<file path="src/rtl/axis_pkg.sv">
// Shared AXI-stream helpers: packed word sizing and tlast placement for the FIFO controller.
package axis_pkg;

  typedef struct packed {
    logic [7:0] data_w;
    logic [7:0] user_w;
  } axis_cfg_t;

  // Packed word = tdata + tuser + tlast (tlast on top).
  function automatic int unsigned axis_word_width(axis_cfg_t cfg);
    return 32'(cfg.data_w) + 32'(cfg.user_w) + 32'd1;
  endfunction

  function automatic int unsigned axis_fifo_tlast_bit(int unsigned w);
    return w - 32'd1;
  endfunction

endpackage

</file>
<file path="src/rtl/axis_fifo_ctrl_obuf.sv">
// Two-entry output prefetch FIFO that hides the one-cycle RAM read latency.
module axis_fifo_ctrl_obuf #(
  parameter int unsigned W = 9
) (
  input  logic         clk,
  input  logic         reset,
  input  logic         push_i,
  input  logic [W-1:0] push_data_i,
  input  logic         pop_i,
  output logic         valid_o,
  output logic [W-1:0] data_o,
  output logic [1:0]   cnt_o
);

  logic [W-1:0] mem_q [2];
  logic [W-1:0] mem_d [2];
  logic         head_q, head_d;
  logic [1:0]   cnt_q, cnt_d;
  logic         wr_idx;

  assign wr_idx  = head_q ^ cnt_q[0];
  assign valid_o = (cnt_q != 2'd0);
  assign data_o  = mem_q[head_q];
  assign cnt_o   = cnt_q;

  always_comb begin
    mem_d  = mem_q;
    head_d = head_q;
    cnt_d  = cnt_q;
    if (push_i) mem_d[wr_idx] = push_data_i;
    if (pop_i) head_d = ~head_q;
    case ({push_i, pop_i})
      2'b10:   cnt_d = cnt_q + 2'd1;
      2'b01:   cnt_d = cnt_q - 2'd1;
      default: cnt_d = cnt_q;
    endcase
  end

  always_ff @(posedge clk) begin
    if (reset) begin
      head_q <= 1'b0;
      cnt_q  <= 2'd0;
    end else begin
      head_q <= head_d;
      cnt_q  <= cnt_d;
    end
  end

  always_ff @(posedge clk) begin
    mem_q <= mem_d;
  end

endmodule

</file>
<file path="src/rtl/axis_fifo_ctrl.sv">
// AXI-stream FIFO controller sequencing an external 1W/1R RAM with a 2-entry output prefetch.
// Define AXIS_FIFO_CTRL_PACKET_MODE_EN for store-and-forward (adds pkt_oversize).
module axis_fifo_ctrl
  import axis_pkg::*;
#(
  parameter  int unsigned W  = 9,
  parameter  int unsigned D  = 16,
  localparam int unsigned AW = $clog2(D)
) (
  input  logic          clk,
  input  logic          reset,
  input  logic          in_tvalid,
  output logic          in_tready,
  input  logic [W-1:0]  wr_data,
  output logic          out_tvalid,
  input  logic          out_tready,
  output logic [W-1:0]  rd_data,
  output logic          ram_wr_en,
  output logic [AW-1:0] ram_wr_addr,
  output logic [W-1:0]  ram_wr_data,
  output logic          ram_rd_en,
  output logic [AW-1:0] ram_rd_addr,
  input  logic [W-1:0]  ram_rd_q,
  output logic [AW:0]   count,
  output logic          full,
`ifdef AXIS_FIFO_CTRL_PACKET_MODE_EN
  output logic          pkt_oversize,
`endif
  output logic          empty
);

  localparam logic [AW:0]   FullCnt = D[AW:0];
  localparam logic [AW:0]   CntOne  = {{AW{1'b0}}, 1'b1};
  localparam logic [AW-1:0] PtrOne  = {{(AW-1){1'b0}}, 1'b1};

  logic [AW-1:0] wr_ptr_q, wr_ptr_d, rd_ptr_q, rd_ptr_d;
  logic [AW:0]   ram_cnt_q, ram_cnt_d, count_q, count_d;
  logic          inflight_q, inflight_d;
  logic [1:0]    obuf_cnt;
  logic          wr_fire, rd_fire, pop, pkt_gate;

  assign full        = (count_q == FullCnt);
  assign empty       = (count_q == '0);
  assign count       = count_q;
  assign in_tready   = ~reset & ~full;
  assign wr_fire     = in_tvalid & in_tready;
  assign pop         = out_tvalid & out_tready;
  assign ram_wr_en   = wr_fire;
  assign ram_wr_addr = wr_ptr_q;
  assign ram_wr_data = wr_data;

  // A same-cycle pop frees a buffer slot, which keeps reads streaming at one word per cycle.
  assign rd_fire = ~reset & (ram_cnt_q != '0) & pkt_gate &
                   (({1'b0, obuf_cnt} + {2'b00, inflight_q}) < ({2'b00, pop} + 3'd2));
  assign ram_rd_en   = rd_fire;
  assign ram_rd_addr = rd_ptr_q;

  always_comb begin
    wr_ptr_d   = wr_fire ? wr_ptr_q + PtrOne : wr_ptr_q;
    rd_ptr_d   = rd_fire ? rd_ptr_q + PtrOne : rd_ptr_q;
    inflight_d = rd_fire;
    case ({wr_fire, rd_fire})
      2'b10:   ram_cnt_d = ram_cnt_q + CntOne;
      2'b01:   ram_cnt_d = ram_cnt_q - CntOne;
      default: ram_cnt_d = ram_cnt_q;
    endcase
    case ({wr_fire, pop})
      2'b10:   count_d = count_q + CntOne;
      2'b01:   count_d = count_q - CntOne;
      default: count_d = count_q;
    endcase
  end

  always_ff @(posedge clk) begin
    if (reset) begin
      wr_ptr_q   <= '0;
      rd_ptr_q   <= '0;
      ram_cnt_q  <= '0;
      count_q    <= '0;
      inflight_q <= 1'b0;
    end else begin
      wr_ptr_q   <= wr_ptr_d;
      rd_ptr_q   <= rd_ptr_d;
      ram_cnt_q  <= ram_cnt_d;
      count_q    <= count_d;
      inflight_q <= inflight_d;
    end
  end

  axis_fifo_ctrl_obuf #(
    .W (W)
  ) u_obuf (
    .clk         (clk),
    .reset       (reset),
    .push_i      (inflight_q),
    .push_data_i (ram_rd_q),
    .pop_i       (pop),
    .valid_o     (out_tvalid),
    .data_o      (rd_data),
    .cnt_o       (obuf_cnt)
  );

`ifdef AXIS_FIFO_CTRL_PACKET_MODE_EN
  localparam int unsigned TlastBit = axis_fifo_tlast_bit(W);

  logic [D-1:0] last_q, last_d;
  logic [AW:0]  pkt_cnt_q, pkt_cnt_d;
  logic         oversize_q, oversize_d;
  logic         ram_full;

  // A full RAM with no complete packet must still drain or the writer deadlocks.
  assign ram_full     = (ram_cnt_q == FullCnt);
  assign pkt_gate     = (pkt_cnt_q != '0) | ram_full;
  assign pkt_oversize = oversize_q;

  always_comb begin
    last_d = last_q;
    if (wr_fire) last_d[wr_ptr_q] = wr_data[TlastBit];
    case ({wr_fire & wr_data[TlastBit], rd_fire & last_q[rd_ptr_q]})
      2'b10:   pkt_cnt_d = pkt_cnt_q + CntOne;
      2'b01:   pkt_cnt_d = pkt_cnt_q - CntOne;
      default: pkt_cnt_d = pkt_cnt_q;
    endcase
    oversize_d = rd_fire & (pkt_cnt_q == '0);
  end

  always_ff @(posedge clk) begin
    if (reset) begin
      last_q     <= '0;
      pkt_cnt_q  <= '0;
      oversize_q <= 1'b0;
    end else begin
      last_q     <= last_d;
      pkt_cnt_q  <= pkt_cnt_d;
      oversize_q <= oversize_d;
    end
  end
`else
  assign pkt_gate = 1'b1;
`endif

endmodule

</file>
<file path="config.mk">
export PLATFORM = ihp-sg13g2
export DESIGN_NAME = axis_fifo_ctrl
export DESIGN_NICKNAME = d
export VERILOG_FILES = /design/src/rtl/axis_pkg.sv /design/src/rtl/axis_fifo_ctrl_obuf.sv /design/src/rtl/axis_fifo_ctrl.sv
export SDC_FILE = /design/constraint.sdc
export NUM_CORES = 1
export LEC_CHECK = 0
export BUFFER_PORTS_ARGS = -buffer_cell sg13g2_buf_2
export CELL_PAD_IN_SITES_DETAIL_PLACEMENT = 0
export CELL_PAD_IN_SITES_GLOBAL_PLACEMENT = 1
export CORE_UTILIZATION = 46
export DETAILED_ROUTE_END_ITERATION = 12
export PLACE_DENSITY = 0.86
export RECOVER_POWER = 25
export SLEW_MARGIN = 10
export SYNTH_ARGS = -nofsm -noshare
export SYNTH_HDL_FRONTEND = slang
export SYNTH_SLANG_ARGS = --single-unit
</file>
<file path="constraint.sdc">
create_clock -name clk -period 2.8 [get_ports clk]
set_clock_uncertainty 0.05 [all_clocks]
set_input_delay 0.28 -clock clk [delete_from_list [all_inputs] [get_ports clk]]
set_output_delay 0.28 -clock clk [all_outputs]
set_load 0.1 [all_outputs]
</file>
==> results of run 1 <==
report_power, final:
group	switching, W	internal (W)
Combinational	0.000694	0.000358
Clock	0.000123	0.000118
Sequential	0.0000930	0.00105
cells in the mapped netlist, drive strengths merged (2+ instances only):
library cell  count  area [µm²]
dfrbpq           40        1960
mux2             33         599
nor2             20         145
buf              17         138
inv              13        74.4
o21ai            12         109
xnor2            11         160
a21oi             7        63.5
nand4             7        76.2
nand2             5        36.3
nand3             5        45.4
or2               4        36.3
or3               4        50.8
xor2              4        58.1
nand2b            3        27.2
or4               3        43.5
and3              2        25.4
nor2b             2        18.1
nor4              2        21.8
cells by family (layout without fill, tap and decap cells):
kind of cell,count (synthesis),in the layout,share of synthesized area [%]
AND/OR/NAND/NOR,60,60,15.1
multiplexers,33,33,16.0
other,1,40,0.194
buffers and inverters,30,72,5.67
XOR/XNOR,15,15,5.81
AO/OA/AOI/OAI,20,20,4.99
flip-flops,40,40,52.3
through the flow:
step | area (µm²) | util (%) | worst slack (ns)
3_5_place_dp | 4330 | 55.5 | 1.28
3_3_place_gp | 4330 | 55.5 | 1.30
2_1_floorplan | 4030 | - | 0.443
5_1_grt | 4450 | 57.0 | 1.01
4_1_cts | 4460 | 57.1 | 1.12
6_report | 4450 | 57.0 | 1.16
sequential cells by signal, summed over array words and instances, names as in the netlist:
signal and count:
count 5, inflight_q 1, ram_cnt_q 5, ram_rd_addr 4, ram_wr_addr 4, u_obuf.cnt_o 2, u_obuf.head_q 1, u_obuf.mem_q 18
worst register-to-register path, delay by kind of cell (launching register included):
kind,cells,stage delay (ns)
buffers and inverters,2,0.27
and+or+nand+nor,4,0.62
DFF,1,0.24
AOI/OAI and AO/OA,1,0.24
path summary, 6_finish.rpt:
path                                     start              to  slack [ns]  depth (start not counted)
worst max-delay path              ram_cnt_q[1]       ram_rd_en        1.16                          5
worst min-delay path                     reset  ram_rd_addr[2]        0.17                          2
worst max register to register        count[1]        count[3]        1.27                          7
worst min register to register  ram_wr_addr[3]  ram_wr_addr[3]        0.25                          1
routing by layer:
| metal | up-vias | share of wire [%] | global-route usage (%) |
|---|---|---|---|
| Metal5 | - | 0.25 | 0 |
| Metal4 | 3 | 1.6 | 0 |
| Metal3 | 22 | 46 | 9.02 |
| Metal2 | 630 | 52 | 13.6 |
| Metal1 | 823 | - | - |
cell type report:
cell class                 count  share of cell area (%)
multi-input combinational    128                    35.2
sequential                    40                    44.0
clock buffer                   9                    2.94
inverter                      13                    1.67
timing repair buffer          50                    9.58
tie                           40                    6.53
==> flow_summary_export.csv, run 1 <==
group,metric,value,unit
final_layout,area_growth,18.7,%
sta,finalMaxSlewViolations,0,
sta,fmax,609,MHz
detailed_routing,routed-wl-metal3,2640,µm
sta,tightest_slew,0.420,ns
final_layout,final_cell_mix,"dfrbpq_1 (40), tiehi (40), buf_2 (35)",
pwr,ir_drop,2.86,mV
detailed_routing,drtPass1Iterations,4,
final_layout,multi_input_area,0.00157,mm²
logic_synthesis,synth_cells,199,
sta,drv_fanout,0,
worst_setup_path,cp_slowest_cell,"dfrbpq_1",
logic_synthesis,syn_area,0.00375,mm²
placement,portBuffers,40,
worst_setup_path,crit_required,2.47,ns
sta,fin_tns_setup,0,ns
logic_synthesis,ys.flop_type,"dfrbpq_1",
die,tap_cells,0,
clocking,post-cts-setup-buffers,0,
die,initial_utilization,48.0,%
die,chipHeight,125,µm
clocking,cts-resized-gates,0,
outcome,status,"complete, no violations",
detailed_routing,wl_metal4,90,µm
logic_synthesis,ys_types,26,
logic_synthesis,ys.warnings.count,1,
sta,hold_viol_final,0,
worst_setup_path,endpoint_kind,"output pin",
placement,place_hpwl,4430,µm
die,dieArea,0.0157,mm²
final_layout,final_cells,280,
die,io_pins,59,
placement,gp_congestion,0.496,
clocking,cts_hold_repair.buffers,0,
detailed_routing,wl,5680,µm
global_route,grt_pass1_vias,1614,
worst_setup_path,critPathTopFamily,"buffers and inverters",
detailed_routing,vias,1478,
clocking,cts.sinks,40,
clocking,clk_latency,0.23,ns
placement,dp_cells,271,
worst_setup_path,path_class,"reg2out",
detailed_routing,drc,0,
sta,min_period_over_period,58.7,%
job,maxCapViolCount,0,
global_route,grt_pass1_wl,9400,µm
sta,rsz0062_at_grt,"no",
die,rows,23,
worst_setup_path,critPathMaxFanout,6,
clocking,clk_pin_slew,0.04,ns
clocking,max-clock-path-buffers,2,
detailed_routing,via_per_inst,5.28,
global_route,grt_overflow,0,
detailed_routing,ant_nets,0,
worst_setup_path,cp.arrival,1.31,ns
worst_setup_path,startpoint_type,"flip-flop",
clocking,clock-root-buffer,"buf_4",
sta,fin_hold_ws,0.171,ns
logic_synthesis,yosysSeqAreaShare,52.3,%
worst_setup_path,max_stage_delay,0.22,ns
final_layout,nNetsFinal,304,
clocking,numCtsBuffers,9,
sta,setup_violations,0,
global_route,grt_use_total,5.52,%
global_route,antenna_found_initial,0,
min_path,hold_class,"in2reg",
clocking,cts_max_level,3,
pwr,powerDensity,548,mW/mm²
worst_setup_path,crit_path_cell_trace,"nor4_1, a21oi_1, o21ai_1, inv_2, buf_2",
worst_setup_path,critPathBufInv,2,
final_layout,num_antenna_cells,0,
detailed_routing,drt_iter0_drc,41,
logic_synthesis,syn_avg_cell_area,18.8,µm²
clocking,cts_tree,"done",
global_route,grt_max_degree,9,
die,dieWidth,125,µm
die,core-area,0.00780,mm²
sta,max_slew_margin,83.3,%
detailed_routing,wl_per_cell,20.3,µm
pwr,p_leak,231,nW
final_layout,nFillCells,427,
pwr,power.total,0.00244,W
detailed_routing,wl_metal2,2940,µm
final_layout,seq_area,0.00196,mm²
final_layout,drive_above_1_share,16.8,%
logic_synthesis,ys_ff_latch,40,
sta,finalCriticalPeriod,1.64,ns
(Power assumes the default switching activity.)
==> inputs of run 2 (changes only) <==
--- a/config.mk
+++ b/config.mk
@@ -5,12 +5,13 @@
 export SDC_FILE = /design/constraint.sdc
 export NUM_CORES = 1
 export LEC_CHECK = 0
+export ABC_AREA = 1
 export BUFFER_PORTS_ARGS = -buffer_cell sg13g2_buf_2
 export CELL_PAD_IN_SITES_DETAIL_PLACEMENT = 0
 export CELL_PAD_IN_SITES_GLOBAL_PLACEMENT = 1
-export CORE_UTILIZATION = 46
+export CORE_UTILIZATION = 37
 export DETAILED_ROUTE_END_ITERATION = 12
-export PLACE_DENSITY = 0.86
+export PLACE_DENSITY = 0.76
 export RECOVER_POWER = 25
 export SLEW_MARGIN = 10
 export SYNTH_ARGS = -nofsm -noshare
==> constraint.sdc (replaced) <==
create_clock -name clk -period 1.4 [get_ports clk]
set_clock_uncertainty 0.05 [all_clocks]
set_input_delay 0.14 -clock clk [delete_from_list [all_inputs] [get_ports clk]]
set_output_delay 0.14 -clock clk [all_outputs]
set_load 0.1 [all_outputs]
==> flow_summary_export.csv, run 2 <==
group,metric,value,unit
logic_synthesis,syn_area,0.00385,mm²
die,dieArea,0.0188,mm²
logic_synthesis,synth_commonest_cells,"dfrbpq_1 (40), nand2_1 (32), inv_1 (30), nor2_1 (25), o21ai_1 (22)",
sta,tightest_slew,0.424,ns
die,io_pins,59,
detailed_routing,drtPass1Iterations,4,
logic_synthesis,syn_avg_cell_area,15.3,µm²
worst_setup_path,r2r_start,"count[1]",
placement,portBuffers,40,
logic_synthesis,synth_compound_area_share,10.5,%
min_path,hp-start,"ram_rd_q[1]",
clocking,numCtsBuffers,9,
sta,drv_fanout,0,
final_layout,final_common_cell,"tiehi",
pwr,powerDensity,1070,mW/mm²
logic_synthesis,synth_xor_area_share,4.15,%
final_layout,nFillCells,596,
global_route,grt_overflow,0,
outcome,status,"complete, no violations",
logic_synthesis,synthTopCellsByArea,"dfrbpq_1 (51%), nand2_1 (6.0%), o21ai_1 (5.2%)",
clocking,clk_latency,0.23,ns
worst_setup_path,crit_required,1.45,ns
sta,hold_viol_final,0,
clocking,clk_pin_slew,0.04,ns
logic_synthesis,synth_simple_gate_area_share,22.1,%
logic_synthesis,yosysSeqAreaShare,50.9,%
die,initial_utilization,38.7,%
pwr,p_seq_share,43.9,%
clocking,max-clock-path-buffers,2,
min_path,hold_class,"in2reg",
final_layout,top_register,"u_obuf.mem_q",
worst_setup_path,crit_start,"count[1]",
global_route,grt_use_total,4.86,%
sta,fmax,785,MHz
global_route,antenna_found_initial,0,
logic_synthesis,synth_top_cell_by_area,"dfrbpq_1",
die,dieWidth,137,µm
worst_setup_path,endpoint_kind,"flip-flop",
die,chipHeight,137,µm
final_layout,final_util,48.7,%
detailed_routing,drc,0,
logic_synthesis,muxShareOfSynthArea,4.24,%
pwr,ir_drop,6.87,mV
logic_synthesis,synth_top_area_share,50.9,%
worst_setup_path,reg2reg_slack,0.13,ns
sta,rsz0062_at_grt,"no",
logic_synthesis,ys_ff_latch,40,
detailed_routing,drt_iter0_drc,72,
worst_setup_path,rr_endpoint,"count[3]",
final_layout,multi_input_area,0.00162,mm²
die,tap_cells,0,
detailed_routing,via_per_inst,4.80,
global_route,grt_pass1_wl,10300,µm
logic_synthesis,synth.most_common_cell,"dfrbpq_1",
worst_setup_path,critPathMaxFanout,6,
clocking,cts_hold_repair.buffers,0,
placement,place_hpwl,4980,µm
clocking,cts_max_level,3,
pwr,power.switching,0.00205,W
job,maxCapViolCount,0,
pwr,power.internal,0.00315,W
final_layout,nNetsFinal,369,
final_layout,final_cells,352,
worst_setup_path,r2r_cells,11,
clocking,clock-root-buffer,"buf_4",
detailed_routing,vias,1690,
final_layout,seq_area,0.00198,mm²
pwr,clockPowerShare,10.9,%
detailed_routing,wl,6410,µm
final_layout,final_cell_mix,"tiehi (40), buf_2 (36), dfrbpq_1 (31)",
clocking,cts.sinks,40,
sta,setup_violations,0,
final_layout,area_growth,26.0,%
die,rows,26,
sta,finalCriticalPeriod,1.27,ns
logic_synthesis,synth_cells,252,
global_route,grt_max_degree,9,
logic_synthesis,ys.warnings.count,1,
worst_setup_path,path_class,"reg2reg",
placement,gp_congestion,0.506,
final_layout,drive_above_1_share,25.9,%
final_layout,largest_reg_flops,18,
die,core-area,0.00995,mm²
detailed_routing,wl_per_cell,18.2,µm
global_route,grt_pass1_vias,1739,
pwr,p_comb_share,45.2,%
pwr,p_leak,343,nW
final_layout,num_antenna_cells,0,
logic_synthesis,ys_types,24,
placement,dp_cells,328,
sta,max_slew_margin,83.1,%
sta,min_period_over_period,91.0,%
detailed_routing,ant_nets,0,
logic_synthesis,synth_comb_area_leader,"simple AND/OR/NAND/NOR gates",
logic_synthesis,ys.flop_type,"dfrbpq_1",
pwr,sw_frac_of_total,39.4,%
worst_setup_path,startpoint_type,"flip-flop",
worst_setup_path,cp.arrival,1.32,ns
worst_setup_path,cp-endpoint,"count[3]",
clocking,cts_tree,"done",
sta,finalMaxSlewViolations,0,
==> run 2: metrics by stage <==
step	setup slack [ns]	hold slack (ns)	total power (W)	cell area (µm²)	TNS (ns)
after floorplan	-0.238	0.189	0.00418	4200	-1.50
after global placement	0.0557	0.230	0.00463	4610	0
after detailed placement	0.0482	0.230	0.00464	4610	0
after CTS	0.0318	0.0133	0.00523	4790	0
after global routing	0.00157	0.00327	0.00548	4850	0
final	0.125	0.0298	0.00520	4850	0
==> run 2: worst min-delay path by stage <==
stage                           end  slack [ns]  depth (start not counted)
floorplan           u_obuf.mem_q[0]        0.19                          2
global placement     ram_wr_data[1]        0.23                          0
detailed placement   ram_wr_data[1]        0.23                          0
CTS                 u_obuf.mem_q[1]        0.01                          3
global route        u_obuf.mem_q[1]       0.003                          3
finish              u_obuf.mem_q[1]        0.03                          3
==> run 2: cells by family (layout without fill, tap and decap cells) <==
family,Yosys count,after routing
and+or+nand+nor,100,100
buffers and inverters,47,108
AOI/OAI and AO/OA,44,44
DFF,40,40
xor gates and xnor gates,11,11
muxes,9,9
other,1,40
==> run 2: final cells by class <==
class,count,area share (%)
Sequential cell,40,40.7
Tie cell,40,5.99
Clock buffer,16,3.74
Multi-Input combinational cell,164,33.4
Inverter,30,3.63
Timing Repair Buffer,62,12.5
==> run 2: timing repair <==
item,4_1_cts,5_1_grt
endpoints found under the setup margin,0,9
resized for setup,0,3
setup buffers,0,8
==> run 2: critical path, stage by stage (launching register included) <==
cell and delay (ns):
dfrbpq_2 0.20, nor2_2 0.07, nand3_1 0.12, nand3_1 0.06
buf_4 0.12, nand2_2 0.09, inv_1 0.08, nand2_1 0.08
nand2_1 0.05, nand2_1 0.06, xnor2_1 0.10, a21oi_1 0.07
==> run 2: power groups by stage <==
| stage | clock [W] | combinational, W | sequential (W) |
|---|---|---|---|
| finish | 0.000567 | 0.00235 | 0.00228 |
| global route | 0.000640 | 0.00252 | 0.00232 |
| CTS | 0.000597 | 0.00234 | 0.00229 |
| detailed placement | 0 | 0.00233 | 0.00231 |
| global placement | 0 | 0.00232 | 0.00231 |
| floorplan | 0 | 0.00171 | 0.00247 |
==> run 2: per-layer routing <==
metal,track usage (%),wire length (µm)
Metal2,12.1,3430
Metal4,0,87
Metal3,7.89,2890
Metal5,0,0
==> inputs of run 3 (changes only) <==
--- a/config.mk
+++ b/config.mk
@@ -6,11 +6,11 @@
 export NUM_CORES = 1
 export LEC_CHECK = 0
 export ABC_AREA = 1
-export BUFFER_PORTS_ARGS = -buffer_cell sg13g2_buf_2
 export CELL_PAD_IN_SITES_DETAIL_PLACEMENT = 0
 export CELL_PAD_IN_SITES_GLOBAL_PLACEMENT = 1
-export CORE_UTILIZATION = 37
+export CORE_UTILIZATION = 43
 export DETAILED_ROUTE_END_ITERATION = 12
+export DONT_BUFFER_PORTS = 1
 export PLACE_DENSITY = 0.76
 export RECOVER_POWER = 25
 export SLEW_MARGIN = 10
==> flow_summary_export.csv, run 3 (synthesis results as in run 2) <==
group,metric,value,unit
worst_setup_path,r2r_start,"u_obuf.cnt_o[0]",
min_path,hold_path_depth,3,
final_layout,nFillCells,494,
min_path,hp-start,"reset",
clocking,clock-root-buffer,"buf_4",
global_route,antenna_found_initial,0,
outcome,status,"complete, no violations",
placement,gp_congestion,0.470,
final_layout,final_common_cell,"tiehi",
clocking,max-clock-path-buffers,2,
pwr,ir_drop,17.2,mV
pwr,power.total,0.00514,W
sta,fin_hold_ws,0.0294,ns
final_layout,top_register,"u_obuf.mem_q",
final_layout,drive_above_1_share,20.5,%
die,initial_utilization,45.1,%
global_route,grt_overflow,0,
clocking,numCtsBuffers,9,
sta,max_slew_margin,80.8,%
pwr,powerDensity,1060,mW/mm²
sta,tightest_slew,0.482,ns
worst_setup_path,crit_required,1.46,ns
clocking,cts_tree,"done",
placement,place_worst_setup_slack,0.0512,ns
global_route,grt_pass1_vias,1630,
sta,finalMaxSlewViolations,0,
detailed_routing,wl_per_cell,18.6,µm
detailed_routing,vias,1696,
sta,fmax,757,MHz
sta,layout_setup_ws,0.0792,ns
detailed_routing,routed-wl-metal3,2720,µm
detailed_routing,drtPass1Iterations,4,
placement,place_hpwl,4900,µm
worst_setup_path,r2r_cells,14,
pwr,p_leak,254,nW
sta,hold_viol_final,0,
worst_setup_path,reg2reg_slack,0.08,ns
placement,portBuffers,0,
worst_setup_path,rr_endpoint,"ram_cnt_q[4]",
clocking,cts.sinks,40,
worst_setup_path,path_class,"reg2reg",
min_path,hold_class,"in2reg",
worst_setup_path,startpoint_type,"flip-flop",
die,dieWidth,130,µm
global_route,grt_max_degree,10,
detailed_routing,wl_metal4,51,µm
detailed_routing,drc,0,
final_layout,nNetsFinal,364,
worst_setup_path,endpoint_kind,"flip-flop",
final_layout,final_cells,347,
global_route,grt_pass1_wl,9900,µm
detailed_routing,via_per_inst,4.89,
die,rows,24,
sta,min_period_over_period,94.3,%
sta,finalCriticalPeriod,1.32,ns
min_path,hold_end,"inflight_q",
detailed_routing,ant_nets,0,
detailed_routing,wl,6450,µm
final_layout,num_antenna_cells,0,
die,io_pins,59,
sta,rsz0062_at_grt,"yes",
worst_setup_path,critPathMaxFanout,6,
die,chipHeight,130,µm
final_layout,largest_reg_flops,18,
die,core-area,0.00853,mm²
placement,dp_cells,313,
final_layout,area_growth,25.5,%
die,tap_cells,0,
job,maxCapViolCount,0,
sta,fin_tns_setup,0,ns
worst_setup_path,cp.arrival,1.38,ns
detailed_routing,wl_metal2,3690,µm
global_route,grt_use_total,5.30,%
die,dieArea,0.0168,mm²
sta,drv_fanout,0,
clocking,clk_latency,0.23,ns
clocking,clk_pin_slew,0.05,ns
clocking,cts_max_level,3,
detailed_routing,drt_iter0_drc,64,
sta,setup_violations,0,
final_layout,final_cell_mix,"tiehi (40), buf_1 (33), dfrbpq_1 (32)",
## run 3: cell types whose count changed in the layout (fill, tap and decap cells not counted), sizes merged
cell,before,now
buf,78,62
dlygate4sd3,0,11
## run 3: worst max-delay path by stage
stage / start / to / slack (ns) / depth (start not counted)
finish: u_obuf.cnt_o[0] / ram_cnt_q[4] / 0.08 / 14
global route: u_obuf.cnt_o[0] / ram_cnt_q[3] / -0.02 / 12
CTS: inflight_q / ram_cnt_q[4] / 0.02 / 14
detailed placement: inflight_q / ram_cnt_q[4] / 0.05 / 14
global placement: inflight_q / ram_cnt_q[4] / 0.08 / 14
floorplan: u_obuf.cnt_o[0] / count[4] / -0.24 / 7
## run 3: per-stage QoR
step | utilization, % | instance area, µm²
after CTS | 55.6 | 4740
after floorplan | - | 4200
after detailed placement | 51.5 | 4390
after global routing | 56.6 | 4830
final | 56.6 | 4830
after global placement | 51.5 | 4390
## run 3: cell type report
| cell class | instances | area, µm² | area share (%) |
|---|---|---|---|
| clock buffer | 16 | 181 | 3.75 |
| tie | 40 | 290 | 6.01 |
| sequential | 40 | 1970 | 40.8 |
| multi-input combinational | 164 | 1620 | 33.4 |
| timing repair buffer | 57 | 591 | 12.2 |
| inverter | 30 | 180 | 3.72 |
## run 3: repair_timing
| action | CTS | global route |
|---|---|---|
| hold buffers | 10 | 1 |
| endpoints found under the setup margin | 2 | 8 |
| setup buffers | 0 | 6 |
| hold endpoints to repair | 26 | 1 |
| pin swaps | 0 | 6 |
| cloned | 0 | 0 |
| resized for setup | 2 | 5 |
## run 3: report_power, final
| part | internal, W | switching, W |
|---|---|---|
| Sequential | 0.00213 | 0.000168 |
| Clock | 0.000292 | 0.000266 |
| Combinational | 0.000689 | 0.00160 |
| Total | 0.00311 | 0.00203 |
## run 3: worst max-delay path, cell delays in order, from the launching register on
cell	delay, ns
dfrbpq_1	0.23
nor2_2	0.06
nand2_1	0.06
nand2_1	0.04
nand2_2	0.06
nor2_2	0.15
nand2_2	0.09
nor2_2	0.10
inv_1	0.04
o21ai_1	0.05
nand2_2	0.06
nand2_2	0.04
nand2_2	0.04
nand2_2	0.03
nor2b_2	0.09
## run 3: routing by layer
layer,vias to the layer above,GRT usage (%),part of all wire [%]
Metal5,-,0,0
Metal4,0,0.0277,0.79
Metal3,19,8.20,42
Metal2,710,13.7,57
Metal1,967,-,-
